===== src/rtl/uart_arb_pkg.sv =====
// Shared definitions for the UART transmit arbiter: FSM encoding, index width helper, default byte width.
// Latency: none (package only).
// Backpressure: none (package only).
package uart_arb_pkg;

    typedef enum logic [1:0] {
        IDLE      = 2'b00,
        SEND      = 2'b01,
        WAIT_DONE = 2'b10
    } state_t;

    localparam int DEF_DATA_W = 8;

    // Width of a requester index; never narrower than one bit.
    function automatic int idx_w(input int n);
        return (n <= 2) ? 1 : $clog2(n);
    endfunction

endpackage


===== src/rtl/uart_rr_pick.sv =====
// Round-robin picker: first set request bit strictly after last_grant, wrapping modulo NUM_REQ.
// Latency: purely combinational.
// Backpressure: none; valid is simply the OR of the request vector.
module uart_rr_pick #(
    parameter int NUM_REQ = 4,
    parameter int IDX_W   = 2
) (
    input  logic [NUM_REQ-1:0] req,
    input  logic [IDX_W-1:0]   last_grant,
    output logic [IDX_W-1:0]   winner,
    output logic               valid
);

    logic [2*NUM_REQ-1:0] dbl;
    logic [2*NUM_REQ-1:0] masked;

    // Duplicate the request vector and keep only the window last_grant+1 .. last_grant+NUM_REQ.
    always_comb begin
        dbl    = {req, req};
        masked = '0;
        for (int j = 0; j < 2 * NUM_REQ; j++) begin
            masked[j] = dbl[j] && (j > int'(last_grant)) && (j <= int'(last_grant) + NUM_REQ);
        end
    end

    // Priority scan of the window; descending loop so the lowest set position wins.
    always_comb begin
        winner = '0;
        valid  = 1'b0;
        for (int j = 2 * NUM_REQ - 1; j >= 0; j--) begin
            if (masked[j]) begin
                valid  = 1'b1;
                winner = (j >= NUM_REQ) ? IDX_W'(j - NUM_REQ) : IDX_W'(j);
            end
        end
    end

endmodule


===== src/rtl/uart_tx_arbiter.sv =====
// Shares one UART transmitter among NUM_REQ byte producers with round-robin arbitration and per-requester ack.
// Latency: req sampled -> tx_send one cycle later; ack one cycle after tx_busy is sampled low.
// Backpressure: requesters hold req/data until ack; tx_busy high in IDLE blocks new grants.
// Optional: define UART_TX_ARBITER_TIMEOUT_EN to abort a SEND that never sees tx_busy (err pulse, no ack).
module uart_tx_arbiter
    import uart_arb_pkg::*;
#(
    parameter int NUM_REQ      = 4,
    parameter int DATA_W       = DEF_DATA_W,
    parameter int BUSY_TIMEOUT = 1024
) (
    input  logic                        clk,
    input  logic                        l_ready_reset,
    input  logic [NUM_REQ-1:0]          req,
    input  logic [NUM_REQ*DATA_W-1:0]   req_data,
    output logic [NUM_REQ-1:0]          ack,
    output logic [idx_w(NUM_REQ)-1:0]   grant_id,
    output logic                        active,
    output logic [DATA_W-1:0]           tx_data,
    output logic                        tx_send,
    input  logic                        tx_busy,
    output logic                        err
);

    localparam int IDX_W = idx_w(NUM_REQ);

    state_t           state;
    logic [IDX_W-1:0] last_grant;
    logic [IDX_W-1:0] win;
    logic             win_vld;

    uart_rr_pick #(
        .NUM_REQ (NUM_REQ),
        .IDX_W   (IDX_W)
    ) u_pick (
        .req        (req),
        .last_grant (last_grant),
        .winner     (win),
        .valid      (win_vld)
    );

`ifdef UART_TX_ARBITER_TIMEOUT_EN
    localparam int CNT_W = $clog2(BUSY_TIMEOUT + 1);
    logic [CNT_W-1:0] busy_cnt;
    logic             timeout;
    assign timeout = (busy_cnt == CNT_W'(BUSY_TIMEOUT - 1));
`else
    assign err = 1'b0;
`endif

    // Arbitration FSM: grant, hold the byte on the transmitter pins, wait out busy, then ack.
    always_ff @(posedge clk or posedge l_ready_reset) begin
        if (l_ready_reset) begin
            state      <= IDLE;
            last_grant <= IDX_W'(NUM_REQ - 1);
            grant_id   <= '0;
            tx_data    <= '0;
            tx_send    <= 1'b0;
            active     <= 1'b0;
            ack        <= '0;
`ifdef UART_TX_ARBITER_TIMEOUT_EN
            err        <= 1'b0;
            busy_cnt   <= '0;
`endif
        end else begin
            ack <= '0;
`ifdef UART_TX_ARBITER_TIMEOUT_EN
            err <= 1'b0;
`endif
            case (state)
                IDLE: begin
                    // A transmitter still busy from before a reset must finish before we hand it a byte.
                    if (win_vld && !tx_busy) begin
                        tx_data  <= req_data[int'(win)*DATA_W +: DATA_W];
                        grant_id <= win;
                        tx_send  <= 1'b1;
                        active   <= 1'b1;
                        state    <= SEND;
`ifdef UART_TX_ARBITER_TIMEOUT_EN
                        busy_cnt <= '0;
`endif
                    end
                end
                SEND: begin
                    if (tx_busy) begin
                        tx_send <= 1'b0;
                        state   <= WAIT_DONE;
                    end
`ifdef UART_TX_ARBITER_TIMEOUT_EN
                    // Give up on this byte but advance the pointer so the others are not starved.
                    else if (timeout) begin
                        tx_send    <= 1'b0;
                        active     <= 1'b0;
                        err        <= 1'b1;
                        last_grant <= grant_id;
                        state      <= IDLE;
                    end else begin
                        busy_cnt <= busy_cnt + CNT_W'(1);
                    end
`endif
                end
                WAIT_DONE: begin
                    if (!tx_busy) begin
                        ack[grant_id] <= 1'b1;
                        last_grant    <= grant_id;
                        active        <= 1'b0;
                        state         <= IDLE;
                    end
                end
                default: state <= IDLE;
            endcase
        end
    end

endmodule


===== config.mk =====
export PLATFORM = ihp-sg13g2
export DESIGN_NAME = uart_tx_arbiter
export DESIGN_NICKNAME = d
export VERILOG_FILES = /design/src/rtl/uart_arb_pkg.sv /design/src/rtl/uart_rr_pick.sv /design/src/rtl/uart_tx_arbiter.sv
export SDC_FILE = /design/constraint.sdc
export NUM_CORES = 1
export LEC_CHECK = 0
export BUFFER_PORTS_ARGS = -buffer_cell sg13g2_buf_2
export CORE_UTILIZATION = 48
export CTS_BUF_LIST = sg13g2_buf_8 sg13g2_buf_16
export DETAILED_ROUTE_END_ITERATION = 12
export PLACE_DENSITY_LB_ADDON = 0.2
export SLEW_MARGIN = 30
export SYNTH_ARGS = -nofsm -noshare
export SYNTH_HDL_FRONTEND = slang
export SYNTH_SLANG_ARGS = --single-unit

===== constraint.sdc =====
create_clock -name clk -period 1.5 [get_ports clk]
set_clock_uncertainty 0.1 [all_clocks]
set_input_delay 0.075 -clock clk [delete_from_list [all_inputs] [get_ports clk]]
set_output_delay 0.075 -clock clk [all_outputs]
set_load 0.02 [all_outputs]

* After elaboration in Yosys (flattened, before gate mapping) *
Index checks and enable logic that the tools add are counted.

word-level totals
  bits in registers = 20
  input bits = 39
  output and inout port bits = 17
  logic and storage cells = 75

cells by class
  add/subtract/negate cells = 1
  magnitude comparators = 12
  eq/ne operators = 5
  shift operators = 1
  mux-type cells = 27
  bitwise logic cells = 1
  reductions and logical operators = 21

operator list
  operator                                                                              number
  4-bit by 32-bit less-or-equal comparator with 1-bit output (first input constant)     4
  3-bit by 32-bit less-or-equal comparator with 1-bit output (first input constant)     2
  2-bit by 32-bit less-or-equal comparator with 1-bit output (first input constant)     1
  32-bit by 6-bit variable part select with 8-bit output                                1
  2-bit two-way mux                                                                     10
  1-bit logical AND                                                                     12
  1-bit two-way mux                                                                     11
  3-bit AND reduction                                                                   3
  4-bit two-way mux                                                                     2
  2-bit inequality test (second input constant)                                         3
  2-bit case mux with 3 select lines                                                    1
  2-bit by 3-bit adder with 4-bit output (second input constant)                        1
  2-bit greater-than comparator (first input constant)                                  2
  1-bit case mux with 2 select lines                                                    2
  2-bit AND reduction                                                                   2
  2-bit nonzero test                                                                    2
  2-bit by 3-bit < comparator with 1-bit output (second input constant)                 1
  1-bit demux with 2-bit select                                                         1
  2-bit by 1-bit == test with 1-bit output (second input constant)                      1
  2-bit == test (second input constant)                                                 1
  2-bit by 1-bit greater-or-equal comparator with 1-bit output (second input constant)  1
  1-bit by 2-bit greater-than comparator with 1-bit output (first input constant)       1
  2-bit zero test                                                                       1
  1-bit zero test                                                                       1
  1-bit NOT                                                                             1

* Longest topological paths before layout *
Gate-level depths: netlist of the first run.

  depth after elaboration = 13
  gate-level depth with buffers = 8
  depth with buffers taken out = 6

* Cells and area by module *
From an unflattened synthesis of the first run, not the netlist that was laid out.

second synthesis, totals
  cell total of the unflattened synthesis = 84
  area total of the unflattened synthesis = 1,894.2 µm²

modules (own cells, without submodules)
  module           instances  cells each  area each (µm²)  seq. area each (µm²)
  uart_tx_arbiter  1          69          1,745.5          979.8
  uart_rr_pick     1          15          148.8            0.0

* Worst setup path after synthesis of the first run *
Ideal clock, no wire load.

  path type = register -> register
  from = reg last_grant[0]
  to = reg tx_data[3]
  setup time = 120 ps
  arrival time = 980 ps
  data required time = 1,280 ps
  path slack = 300 ps
  cell stages (with the launch flop) = 9
  clock period less this slack = 1,200 ps
  cell sequence = dfrbpq_1 and2_1 nand2b_1 a221oi_1 buf_4 buf_16 mux2_1 a22oi_1 nand2_1

between the ends
  word-level cells in the longest chain between the ends = 12

ends and longest elaborated chain
  what                                                                                                                 RTL line                RTL
  from (decl)                                                                                                          uart_tx_arbiter.sv:28   logic [IDX_W-1:0] last_grant;
  from (signal assigned)                                                                                               uart_tx_arbiter.sv:55   last_grant <= IDX_W'(NUM_REQ - 1);
  from (signal assigned)                                                                                               uart_tx_arbiter.sv:105  last_grant <= grant_id;
  parallel branches: the longest is 12 deep, another holds 4-bit by 32-bit less-or-equal comparator with 1-bit output  -
  to (signal assigned)                                                                                                 uart_tx_arbiter.sv:74   tx_data <= req_data[int'(win)*DATA_W +: DATA_W];
  to (decl)                                                                                                            uart_tx_arbiter.sv:19   output logic [DATA_W-1:0] tx_data,

Several ways; the timed one is not identified.
A chain may end at the register's enable or synchronous reset.

* Final worst setup path of the first run *
  from = reg last_grant[0]
  to = reg tx_data[2]

The elaborated chain is that of the path after synthesis.

==> results of run 1 <==
through the flow:
step           power [W]  worst slack (ns)  area (sq um)  utilization (%)  hold slack [ns]
4_1_cts          0.00207            0.0479          2590             67.1            0.109
2_1_floorplan    0.00152             0.300          2000                -           0.0331
3_5_place_dp     0.00169            0.0522          2460             63.6            0.123
6_report         0.00206            0.0623          2600             67.2            0.115
5_1_grt          0.00216           0.00285          2600             67.2            0.115
3_3_place_gp     0.00167             0.147          2460             63.6            0.118
sequential cells by signal (all words and copies together) (netlist names):
register    flops
state           2
tx_send         1
active          1
tx_data         8
last_grant      2
grant_id        2
ack             4
synth_stat cells (all sizes together):
master,number,area share (%)
a221oi,2,1.5
nor3,7,3.2
inv,4,1.1
a21o,1,0.64
nand3b,1,0.64
nor2b,2,1.1
mux2,17,17
or4,1,0.73
and2,1,0.45
a22oi,8,4.3
a21oi,2,0.91
nand2b,3,1.4
nor2,5,2.0
tielo,1,0.36
nand2,21,7.6
xnor2,1,0.73
buf,6,4.9
or2,2,0.91
o21ai,4,1.8
dfrbpq,20,49
per-layer routing:
metal	wire length (um)	track usage, %
Metal5	0	0
Metal3	1950	9.96
Metal2	2270	16.0
Metal4	39	0
cell type report:
cell class,instances,share of cell area [%]
timing repair buffer,64,22.4
multi-input combinational,78,34.2
clock buffer,5,4.54
tie,1,0.280
sequential,20,37.7
inverter,4,0.839
power groups by stage:
| stage | sequential [W] | clock, W | combinational, W |
|---|---|---|---|
| after floorplan | 0.00111 | 0 | 0.000404 |
| after global placement | 0.00105 | 0 | 0.000619 |
| after detailed placement | 0.00105 | 0 | 0.000643 |
| after CTS | 0.00104 | 0.000384 | 0.000643 |
| after global routing | 0.00106 | 0.000406 | 0.000695 |
| final | 0.00104 | 0.000374 | 0.000641 |
tightest hold or removal path, delay by kind of cell:
kind | cells | cell delay, ns
AND/OR/NAND/NOR | 2 | 0.08
multiplexers | 1 | 0.09
buffers and inverters | 1 | 0.05
cells by family after synthesis:
logic type / Yosys count / synth area share (%)
AND/OR/NAND/NOR: 43 / 18.0
flip-flops: 20 / 49.1
XOR/XNOR: 1 / 0.727
AO/OA/AOI/OAI: 17 / 9.17
buffers and inverters: 10 / 6.00
other: 1 / 0.364
multiplexers: 17 / 16.6
timing repair:
action / 4_1_cts / 5_1_grt
resized for setup: 0 / 1
setup endpoints to repair: 0 / 4
endpoints found under the hold margin: 1 / 0
hold buffers: 1 / 0
worst min path at each step:
stage / startpoint / endpoint / slack (ns) / cells after the start
2_1_floorplan: tx_busy / state[0]$_DFFE_PP0P_ / 0.03 / 1
3_3_place_gp: tx_busy / state[0]$_DFFE_PP0P_ / 0.12 / 2
3_5_place_dp: tx_busy / state[0]$_DFFE_PP0P_ / 0.12 / 2
4_1_cts: req_data[0] / tx_data[0]$_DFFE_PP0P_ / 0.11 / 4
5_1_grt: req_data[5] / tx_data[5]$_DFFE_PP0P_ / 0.11 / 4
6_report: req_data[5] / tx_data[5]$_DFFE_PP0P_ / 0.12 / 4
==> Flow_metrics.wiki, run 1 <==
{| class="wikitable"
! Metric !! Value
|-
| Detail-routed via count per cell || 5.52
|-
| Worst setup SP type || flip-flop
|-
| Routed WL per cell || 24.7 um
|-
| CTS max path bufs || 2
|-
| Via count of the first global-routing pass || 1020
|-
| Chip width || approximately 100 um
|-
| Warning count from the yosys run || 1
|-
| Mapped Nets || 148
|-
| Setup repair after global routing missed its margin || false
|-
| Die outline area || 0.00990 sq mm
|-
| Initial standard-cell utilization of the core || 51.7%
|-
| Netlist area before placement || 0.00200 sq mm
|-
| Post-route DRC violation count || 0
|-
| Source of the critical timing path || last_grant[0]$_DFFE_PP1P_
|-
| Combinational cell fraction of total power || 31.1%
|-
| Sw frac || 24.9%
|-
| Power dissipated by switching net loads || 0.000513 W
|-
| Final cell count without fillers || 172
|-
| Number of distinct library cells after synthesis || 26
|-
| CP Data Arrival Time || 1.35 ns
|-
| Num ports || 56
|-
| FF-to-FF Start || last_grant[0]$_DFFE_PP1P_
|-
| Number of pins with negative max-slew slack in the final report || 0
|-
| First-pass GRT wire length || 6.49 mm
|-
| Multi-input gate area in the final layout || 889 sq um
|-
| Number of violations reported at the end of detailed-routing iteration 0 || 76
|-
| Run status || finished, final reports clean
|-
| Clk slew on worst S/H paths || roughly 0.020 ns
|-
| Tmin final || 1.44 ns
|-
| Worst stage delay on the critical path || 0.20 ns
|-
| Share of power burned in registers || 50.7%
|-
| H-tree depth || 2
|-
| Fraction of layout instances using a drive strength above 1 || between 40% and 50%
|-
| # fillers || slightly below 200
|-
| Register area share after synthesis || 49.1%
|-
| Class of the worst hold path || input port to flip-flop
|-
| Sum of routed wire length over all layers || 4.25 mm
|-
| Setup total negative slack || 0 ns
|-
| Buffer and inverter count on the worst path || 2
|-
| R2r endpoint || tx_data[2]$_DFFE_PP0P_
|-
| Reported max-cap violation count || 0
|-
| Tap cell instance count || 0
|-
| Most frequent cells in the layout || buf_2, nand2_1, dfrbpq_1
|-
| Last element of the critical path || tx_data[2]$_DFFE_PP0P_
|-
| Worst ir drop on vdd || about 4.8 mV
|-
| Total clock sinks || 20
|-
| Clock tree from TritonCTS || built
|-
| Start-to-end type of the worst setup path || flip-flop to flip-flop
|-
| Most frequent standard cell in the layout excluding fill and tap cells || buf_2
|-
| Floorplan core area || 0.00386 sq mm
|-
| Row count || 16
|-
| Area of all sequential standard cells || 980 sq um
|-
| Chip Height || 99.5 um
|-
| Critical path's top delay family || buffers and inverters
|-
| TritonRoute pass-1 iters || 4
|-
| Cell internal power dissipation || 0.00154 W
|-
| Half-perimeter wire length after placement || 3.47 mm
|-
| Cell count after placement || between 150 and 200
|-
| Clock power share || 18.2%
|-
| Global-route usage over all layers || around 6.3%
|-
| Worst Max-Slew Pin Slew || around 0.32 ns
|-
| Worst slew margin || approximately 87%
|-
| Critical-path maximum fanout || 8
|-
| Area added between synthesis and finish || 30.1%
|-
| Crit. path cell count || 8
|-
| Total via count after detailed routing || 949
|-
| Pwr per Cell Area || slightly below 800 mW/mm^2
|-
| Worst endpoint required time || approximately 1.4 ns
|-
| Antenna diode count || 0
|-
| Number of CTS-inserted buffers || 5
|-
| Final number of setup-violating endpoints || 0
|-
| Antenna violations before repair || 0
|-
| Total grt overflow || 0
|-
| Clock latency of the later-clocked register in the worst-skew pair || 0.14 ns
|-
| Fin. Hold Viols || 0
|-
| Cell count after synthesis || around 110
|-
| Root buffer selected by CTS || buf_8
|-
| Pins over their fanout limit || 0
|-
| Register-to-Register Path Depth || 8
|-
| Setup bufs post-CTS || 0
|-
| Final cycle utilization of the critical path || 95.8%
|-
| Sequence of cells on the critical path || and2_1, nand2b_1, a221oi_1, buf_4, buf_1, mux2_2, a22oi_1, nand2_1
|-
| Number of nets with antenna violations after detailed routing || 0
|-
| Placer congestion estimate || 0.549
|-
| Nets || 213
|-
| Largest net degree at the start of global routing || 9
|-
| Per-instance average area after synthesis || around 18 sq um
|-
| Leakage || about 100 nW
|-
| Setup crit end kind || flip-flop
|-
| Library cell contributing the largest single delay on the critical path || dfrbpq_1
|-
| IO buf count || 54
|-
| Worst-case register-to-register setup slack || 0.06 ns
|-
| Number of storage elements in the synthesis netlist || 20
|-
| Peak Freq || slightly below 700 MHz
|}
Power figures use the tool's default switching activity.
==> inputs of run 2 (changes only) <==
--- a/config.mk
+++ b/config.mk
@@ -8,3 +8,3 @@
 export BUFFER_PORTS_ARGS = -buffer_cell sg13g2_buf_2
-export CORE_UTILIZATION = 48
+export CORE_UTILIZATION = 47
 export CTS_BUF_LIST = sg13g2_buf_8 sg13g2_buf_16
@@ -12,2 +12,3 @@
 export PLACE_DENSITY_LB_ADDON = 0.2
+export REMOVE_ABC_BUFFERS = 1
 export SLEW_MARGIN = 30
@@ -15,2 +16,3 @@
 export SYNTH_HDL_FRONTEND = slang
+export SYNTH_HIERARCHICAL = 1
 export SYNTH_SLANG_ARGS = --single-unit
--- a/constraint.sdc
+++ b/constraint.sdc
@@ -4,2 +4,2 @@
 set_output_delay 0.075 -clock clk [all_outputs]
-set_load 0.02 [all_outputs]
+set_load 0.1 [all_outputs]
==> run 2 against run 1 <==
Net effect:
- cell count is 15% lower
- combinational power is 73% higher
- sequential share of layout area is 1.3 points higher
- via count is 17% lower
- synthesized cell count is 23% lower
- worst setup slack better by 0.12 ns
- sequential power hardly changed
- non-clock buffer count is 3 lower
- die area is 2.0% lower
- fmax is 9.3% higher
- largest cell class unchanged
==> Flow_metrics.wiki, run 2 <==
{| class="wikitable"
! Metric !! Value
|-
| Final cycle utilization of the critical path || 87.7%
|-
| Post-route cell area || 0.00251 sq mm
|-
| Register area share after synthesis || 51.7%
|-
| Tap cell instance count || 0
|-
| TritonRoute pass-1 iters || 4
|-
| Reported max-cap violation count || 0
|-
| Initial standard-cell utilization of the core || 49.8%
|-
| Number of violations reported at the end of detailed-routing iteration 0 || 38
|-
| Number of pins with negative max-slew slack in the final report || 0
|-
| Via count of the first global-routing pass || 865
|-
| Antenna diode count || 0
|-
| Warning count from the yosys run || 4
|-
| CTS max path bufs || 2
|-
| Most frequent standard cell in the layout excluding fill and tap cells || buf_2
|-
| Netlist area before placement || 0.00189 sq mm
|-
| FF-to-FF Start || last_grant[0]$_DFFE_PP1P_
|-
| CTS-repair resized insts || 0
|-
| CP Data Arrival Time || 1.23 ns
|-
| Library cell contributing the largest single delay on the critical path || mux4_1
|-
| Placer congestion estimate || 0.575
|-
| Class of the worst hold path || input port to flip-flop
|-
| Routed WL per cell || 27.1 um
|-
| Chip Height || 98.5 um
|-
| Post-layout total power || 0.00251 W
|-
| Nets || 187
|-
| Worst slew margin || 86.3%
|-
| Source of the critical timing path || last_grant[0]$_DFFE_PP1P_
|-
| Number of nets with antenna violations after detailed routing || 0
|-
| Pins over their fanout limit || 0
|-
| Setup crit end kind || flip-flop
|-
| Per-instance average area after synthesis || around 23 sq um
|-
| Total clock sinks || 20
|-
| Chip width || 98.5 um
|-
| Worst Max-Slew Pin Slew || between 0.3 and 0.4 ns
|-
| Fin worst setup slack || 0.184 ns
|-
| Setup bufs post-CTS || 0
|-
| Global-route usage over all layers || 5.75%
|-
| Post-route DRC violation count || 0
|-
| H-tree depth || 2
|-
| Antenna violations before repair || 0
|-
| Metal2 Routed Length || around 2.5 mm
|-
| Synth area leaders || dfrbpq_1, mux4_1, mux2_1
|-
| Setup total negative slack || 0 ns
|-
| Area added between synthesis and finish || 32.6%
|-
| Row count || 16
|-
| Root buffer selected by CTS || buf_8
|-
| Max FFs per register || 8
|-
| Main synth FF type || dfrbpq_1
|-
| Half-perimeter wire length after placement || ~3.4 mm
|-
| Total via count after detailed routing || 791
|-
| Critical-path maximum fanout || 5
|-
| Start-to-end type of the worst setup path || flip-flop to flip-flop
|-
| Top cells by count, synth || dfrbpq_1, mux2_1, mux4_1
|-
| Sum of routed wire length over all layers || 3.95 mm
|-
| Worst setup SP type || flip-flop
|-
| Final number of setup-violating endpoints || 0
|-
| Pwr per Cell Area || 1000 mW/mm^2
|-
| Leakage || 99.0 nW
|-
| Routed length on Metal3 || 1.48 mm
|-
| Length of routed Metal4 wiring || about 11 um
|-
| Count of hold buffers inserted by post-cts repair || 0
|-
| Placed cell area || 0.00239 sq mm
|-
| Clk slew on worst S/H paths || 0.03 ns
|-
| Fin. Hold Viols || 0
|-
| Cell taking the most area after synthesis || dfrbpq_1
|-
| Top Registers || tx_data: 8 flops, ack: 4 flops
|-
| Worst Setup Slack post-DPL || 0.194 ns
|-
| Number of distinct library cells after synthesis || 22
|-
| Floorplan core area || 0.00380 sq mm
|-
| Die outline area || 0.00970 sq mm
|-
| IO buf count || 54
|-
| Setup repair after global routing missed its margin || false
|-
| Peak Freq || 760 MHz
|-
| Worst hold start || tx_busy
|-
| Cell count after synthesis || 84
|-
| Most numerous cell in the Yosys netlist || dfrbpq_1
|-
| Detail-routed via count per cell || 5.42
|-
| Num ports || 56
|-
| Run status || finished, final reports clean
|-
| First-pass GRT wire length || 5.75 mm
|-
| Worst endpoint required time || 1.42 ns
|-
| Total grt overflow || 0
|-
| Sequence of cells on the critical path || inv_1, nand2b_1, a21o_1, nand3_1, buf_1, mux4_1, mux2_1
|-
| Register bank with the most flops || tx_data
|-
| Tmin final || 1.32 ns
|-
| Number of storage elements in the synthesis netlist || 20
|-
| Most frequent cells in the layout || buf_2, dfrbpq_1, mux2_1
|-
| Worst stage delay on the critical path || around 0.28 ns
|-
| Number of CTS-inserted buffers || 5
|-
| Largest net degree at the start of global routing || 9
|-
| Post-synth top area share || 51.7%
|-
| Clock latency of the later-clocked register in the worst-skew pair || 0.14 ns
|-
| Clock tree from TritonCTS || built
|-
| Fraction of layout instances using a drive strength above 1 || 43.2%
|-
| Worst ir drop on vdd || 5.76 mV
|}
## run 2: cell types whose count changed after synthesis, sizes merged, moves of 3 or more
cell and change:
nor3 -3, a22oi -8, mux4 +8, mux2 -6, nand2 -20
## run 2: path summary, 6_finish.rpt
kind	endpoint	slack (ns)	cells past startpoint
hold / removal	state[1]$_DFFE_PP0P_	0.05	3
hold reg to reg	active$_DFFE_PP0P_	0.19	2
setup / recovery	tx_data[2]$_DFFE_PP0P_	0.18	7
max in group asynchronous	active$_DFFE_PP0P_	0.85	3
setup reg to reg	tx_data[2]$_DFFE_PP0P_	0.18	7
min in group asynchronous	tx_data[3]$_DFFE_PP0P_	0.14	2
## run 2: kinds of logic after synthesis
kind of cell           count (synthesis)  synth area share (%)
AND/OR/NAND/NOR                       24                  12.1
flip-flops                            20                  51.7
multiplexers                          19                  26.6
AO/OA/AOI/OAI                         10                  5.17
buffers and inverters                 10                  4.02
other                                  1                 0.383
## run 2: metal layers
| layer | global-route usage, % | share of wire [%] | up-vias |
|---|---|---|---|
| Metal5 | 0 | 0 | - |
| Metal4 | 0 | 0.28 | 0 |
| Metal3 | 7.89 | 37 | 4 |
| Metal2 | 16.2 | 62 | 341 |
| Metal1 | - | - | 446 |
## run 2: layout make-up
type | count | area [sq um]
flip-flops and latches | 20 | 980
inverters | 6 | 32.7
multi-input cells | 53 | 831
tie cells | 1 | 7.26
repair buffers | 61 | 543
fillers | 187 | 1290
clock buffers | 5 | 118
## run 2: metrics by stage
step | hold WS (ns) | cells | util (%)
after global routing | 0.0495 | 146 | 66.0
after detailed placement | 0.188 | 141 | 62.9
final | 0.0515 | 146 | 66.0
after floorplan | 0.0810 | 80 | -
after global placement | 0.183 | 141 | 62.9
after CTS | 0.0431 | 146 | 66.0
## run 2: worst max-delay path: cells and delay by family (launching register included)
family	cells	cell delay, ns
buffers and inverters	2	0.25
and+or+nand+nor	2	0.16
muxes	2	0.39
DFF	1	0.18
AOI/OAI and AO/OA	1	0.11
## run 2: report_power, final
part	internal, W	total (W)	switching [W]
registers	0.000960	0.00103	0.0000659
logic	0.000395	0.00111	0.000717
clock network	0.000245	0.000373	0.000128
==> inputs of run 3 (changes only) <==
PLACE_DENSITY = 0.9   (was default)
PLACE_DENSITY_LB_ADDON = default   (was 0.2)
==> run 3 against run 2 <==
Net effect:
- core utilization is 0.24 points lower
- via count is 4.8% higher
- sequential cell count stayed put
- largest cell class unchanged
- wire length is 6.1% higher
- die area stayed put
- combinational power hardly changed
- hold slack hardly changed
- power is 0.93% higher
- highest routed layer unchanged
- sequential power hardly changed
==> Flow_metrics.wiki, run 3 (synthesized netlist as in run 2, its figures left out) <==
{| class="wikitable"
! Metric !! Value
|-
| Run status || finished, final reports clean
|-
| Class of the worst hold path || input port to flip-flop
|-
| CTS max path bufs || 2
|-
| Largest net degree at the start of global routing || 9
|-
| Setup total negative slack || 0 ns
|-
| Clk slew on worst S/H paths || 0.03 ns
|-
| Start-to-end type of the worst setup path || flip-flop to flip-flop
|-
| Max FFs per register || 8
|-
| CP Data Arrival Time || 1.27 ns
|-
| Final number of setup-violating endpoints || 0
|-
| Worst stage delay on the critical path || 0.24 ns
|-
| Leakage || approximately 100 nW
|-
| Fin worst setup slack || between 0.1 and 0.15 ns
|-
| Total via count after detailed routing || 829
|-
| Count of hold buffers inserted by post-cts repair || 0
|-
| Area of all sequential standard cells || 980 sq um
|-
| Top Registers || tx_data: 8 flops, ack: 4 flops
|-
| Fraction of the core area covered by cells at the end of the flow || 65.8%
|-
| Routed WL per cell || 28.9 um
|-
| Worst Setup Slack post-DPL || 0.164 ns
|-
| Sum of routed wire length over all layers || 4.20 mm
|-
| Pwr per Cell Area || 1010 mW/mm^2
|-
| IO buf count || 54
|-
| Worst Max-Slew Pin Slew || roughly 0.42 ns
|-
| Number of pins with negative max-slew slack in the final report || 0
|-
| Worst ir drop on vdd || 7.71 mV
|-
| Global-route usage over all layers || a little over 6%
|-
| Worst setup SP type || flip-flop
|-
| Total clock sinks || 20
|-
| Post-layout total power || about 0.0025 W
|-
| Worst slew margin || 83.2%
|-
| Die outline area || 0.00970 sq mm
|-
| Chip Height || approximately 98 um
|-
| Fraction of layout instances using a drive strength above 1 || roughly 43%
|-
| Tap cell instance count || 0
|-
| Half-perimeter wire length after placement || 3.50 mm
|-
| First-pass GRT wire length || 6.11 mm
|-
| Multi-input gate area in the final layout || between 800 and 900 sq um
|-
| Detail-routed via count per cell || 5.72
|-
| Worst endpoint required time || approximately 1.4 ns
|-
| Placer congestion estimate || around 0.57
|-
| Peak Freq || 737 MHz
|-
| Fin. Hold Viols || 0
|-
| Library cell contributing the largest single delay on the critical path || nor3_2
|-
| Nets || approximately 190
|-
| Area added between synthesis and finish || 32.1%
|-
| Clock latency of the later-clocked register in the worst-skew pair || about 0.14 ns
|-
| Setup bufs post-CTS || 0
|-
| Tmin final || 1.36 ns
|-
| Final cycle utilization of the critical path || 90.5%
|-
| H-tree depth || 2
|-
| Via count of the first global-routing pass || about 860
|-
| Total grt overflow || 0
|-
| Most frequent cells in the layout || buf_2, dfrbpq_1, mux2_1
|-
| Initial standard-cell utilization of the core || 49.8%
|-
| Number of CTS-inserted buffers || 5
|-
| TritonRoute pass-1 iters || 4
|-
| Critical path's top delay family || simple AND/OR/NAND/NOR gates
|-
| Sequence of cells on the critical path || inv_1, o21ai_1, nor2_1, nor3_2, buf_1, mux4_1, mux2_1
|-
| Floorplan core area || about 0.0038 sq mm
|-
| Number of violations reported at the end of detailed-routing iteration 0 || 36
|-
| Post-route DRC violation count || 0
|-
| Most frequent standard cell in the layout excluding fill and tap cells || buf_2
|-
| Critical-path maximum fanout || 6
|-
| Num ports || 56
|-
| Pins over their fanout limit || 0
|-
| Antenna diode count || 0
|-
| Reported max-cap violation count || 0
|-
| Final hold slack || about 0.052 ns
|-
| Row count || 16
|-
| Antenna violations before repair || 0
|-
| Number of nets with antenna violations after detailed routing || 0
|-
| Register bank with the most flops || tx_data
|-
| Buffer and inverter count on the worst path || 2
|-
| CTS-repair resized insts || 0
|-
| Clock tree from TritonCTS || built
|-
| Root buffer selected by CTS || buf_8
|-
| Setup repair after global routing missed its margin || false
|-
| # fillers || 171
|-
| Chip width || 98.5 um
|-
| Setup crit end kind || flip-flop
|}
==> run 3: cell count changes in the layout (fill, tap and decap cells not counted), sizes merged <==
cell and delta:
buf -1
==> run 3: final cells by class <==
cell class              count  area share (%)
multi-input cells          53            33.2
flip-flops and latches     20            39.2
clock buffers               5            4.71
repair buffers             60            21.3
tie cells                   1           0.290
inverters                   6            1.31
==> run 3: final timing paths <==
| check | endpoint | cells after the start | slack [ns] | start |
|---|---|---|---|---|
| worst max-delay path | tx_data[1]$_DFFE_PP0P_ | 7 | 0.14 | last_grant[1]$_DFFE_PP1P_ |
| worst min-delay path | state[1]$_DFFE_PP0P_ | 3 | 0.05 | tx_busy |
| worst max register to register | tx_data[1]$_DFFE_PP0P_ | 7 | 0.14 | last_grant[1]$_DFFE_PP1P_ |
| worst min register to register | active$_DFFE_PP0P_ | 2 | 0.20 | active$_DFFE_PP0P_ |
| max in group asynchronous | tx_data[3]$_DFFE_PP0P_ | 3 | 0.85 | l_ready_reset |
| min in group asynchronous | ack[3]$_DFF_PP0_ | 2 | 0.17 | l_ready_reset |
==> run 3: stage by stage <==
| stage | std cells | cell area (sq um) |
|---|---|---|
| global route | 145 | 2500 |
| global placement | 140 | 2380 |
| floorplan | 80 | 1850 |
| detailed placement | 140 | 2380 |
| CTS | 145 | 2500 |
| finish | 145 | 2500 |
==> run 3: power breakdown <==
part           internal, W  switching [W]
registers         0.000960      0.0000727
logic             0.000392       0.000730
clock network     0.000245       0.000133
==> run 3: worst register-to-register path, stage delays in order (launching register included) <==
cell	delay (ns)
dfrbpq_1	0.19
inv_1	0.08
o21ai_1	0.07
nor2_1	0.07
nor3_2	0.24
buf_1	0.19
mux4_1	0.17
mux2_1	0.13
==> run 3: metal layers <==
metal / up-vias / global-route usage, % / wire length (um)
Metal1: 447 / - / -
Metal2: 362 / 17.1 / 2380
Metal3: 20 / 8.86 / 1750
Metal4: 0 / 0 / 62
Metal5: - / 0 / 0
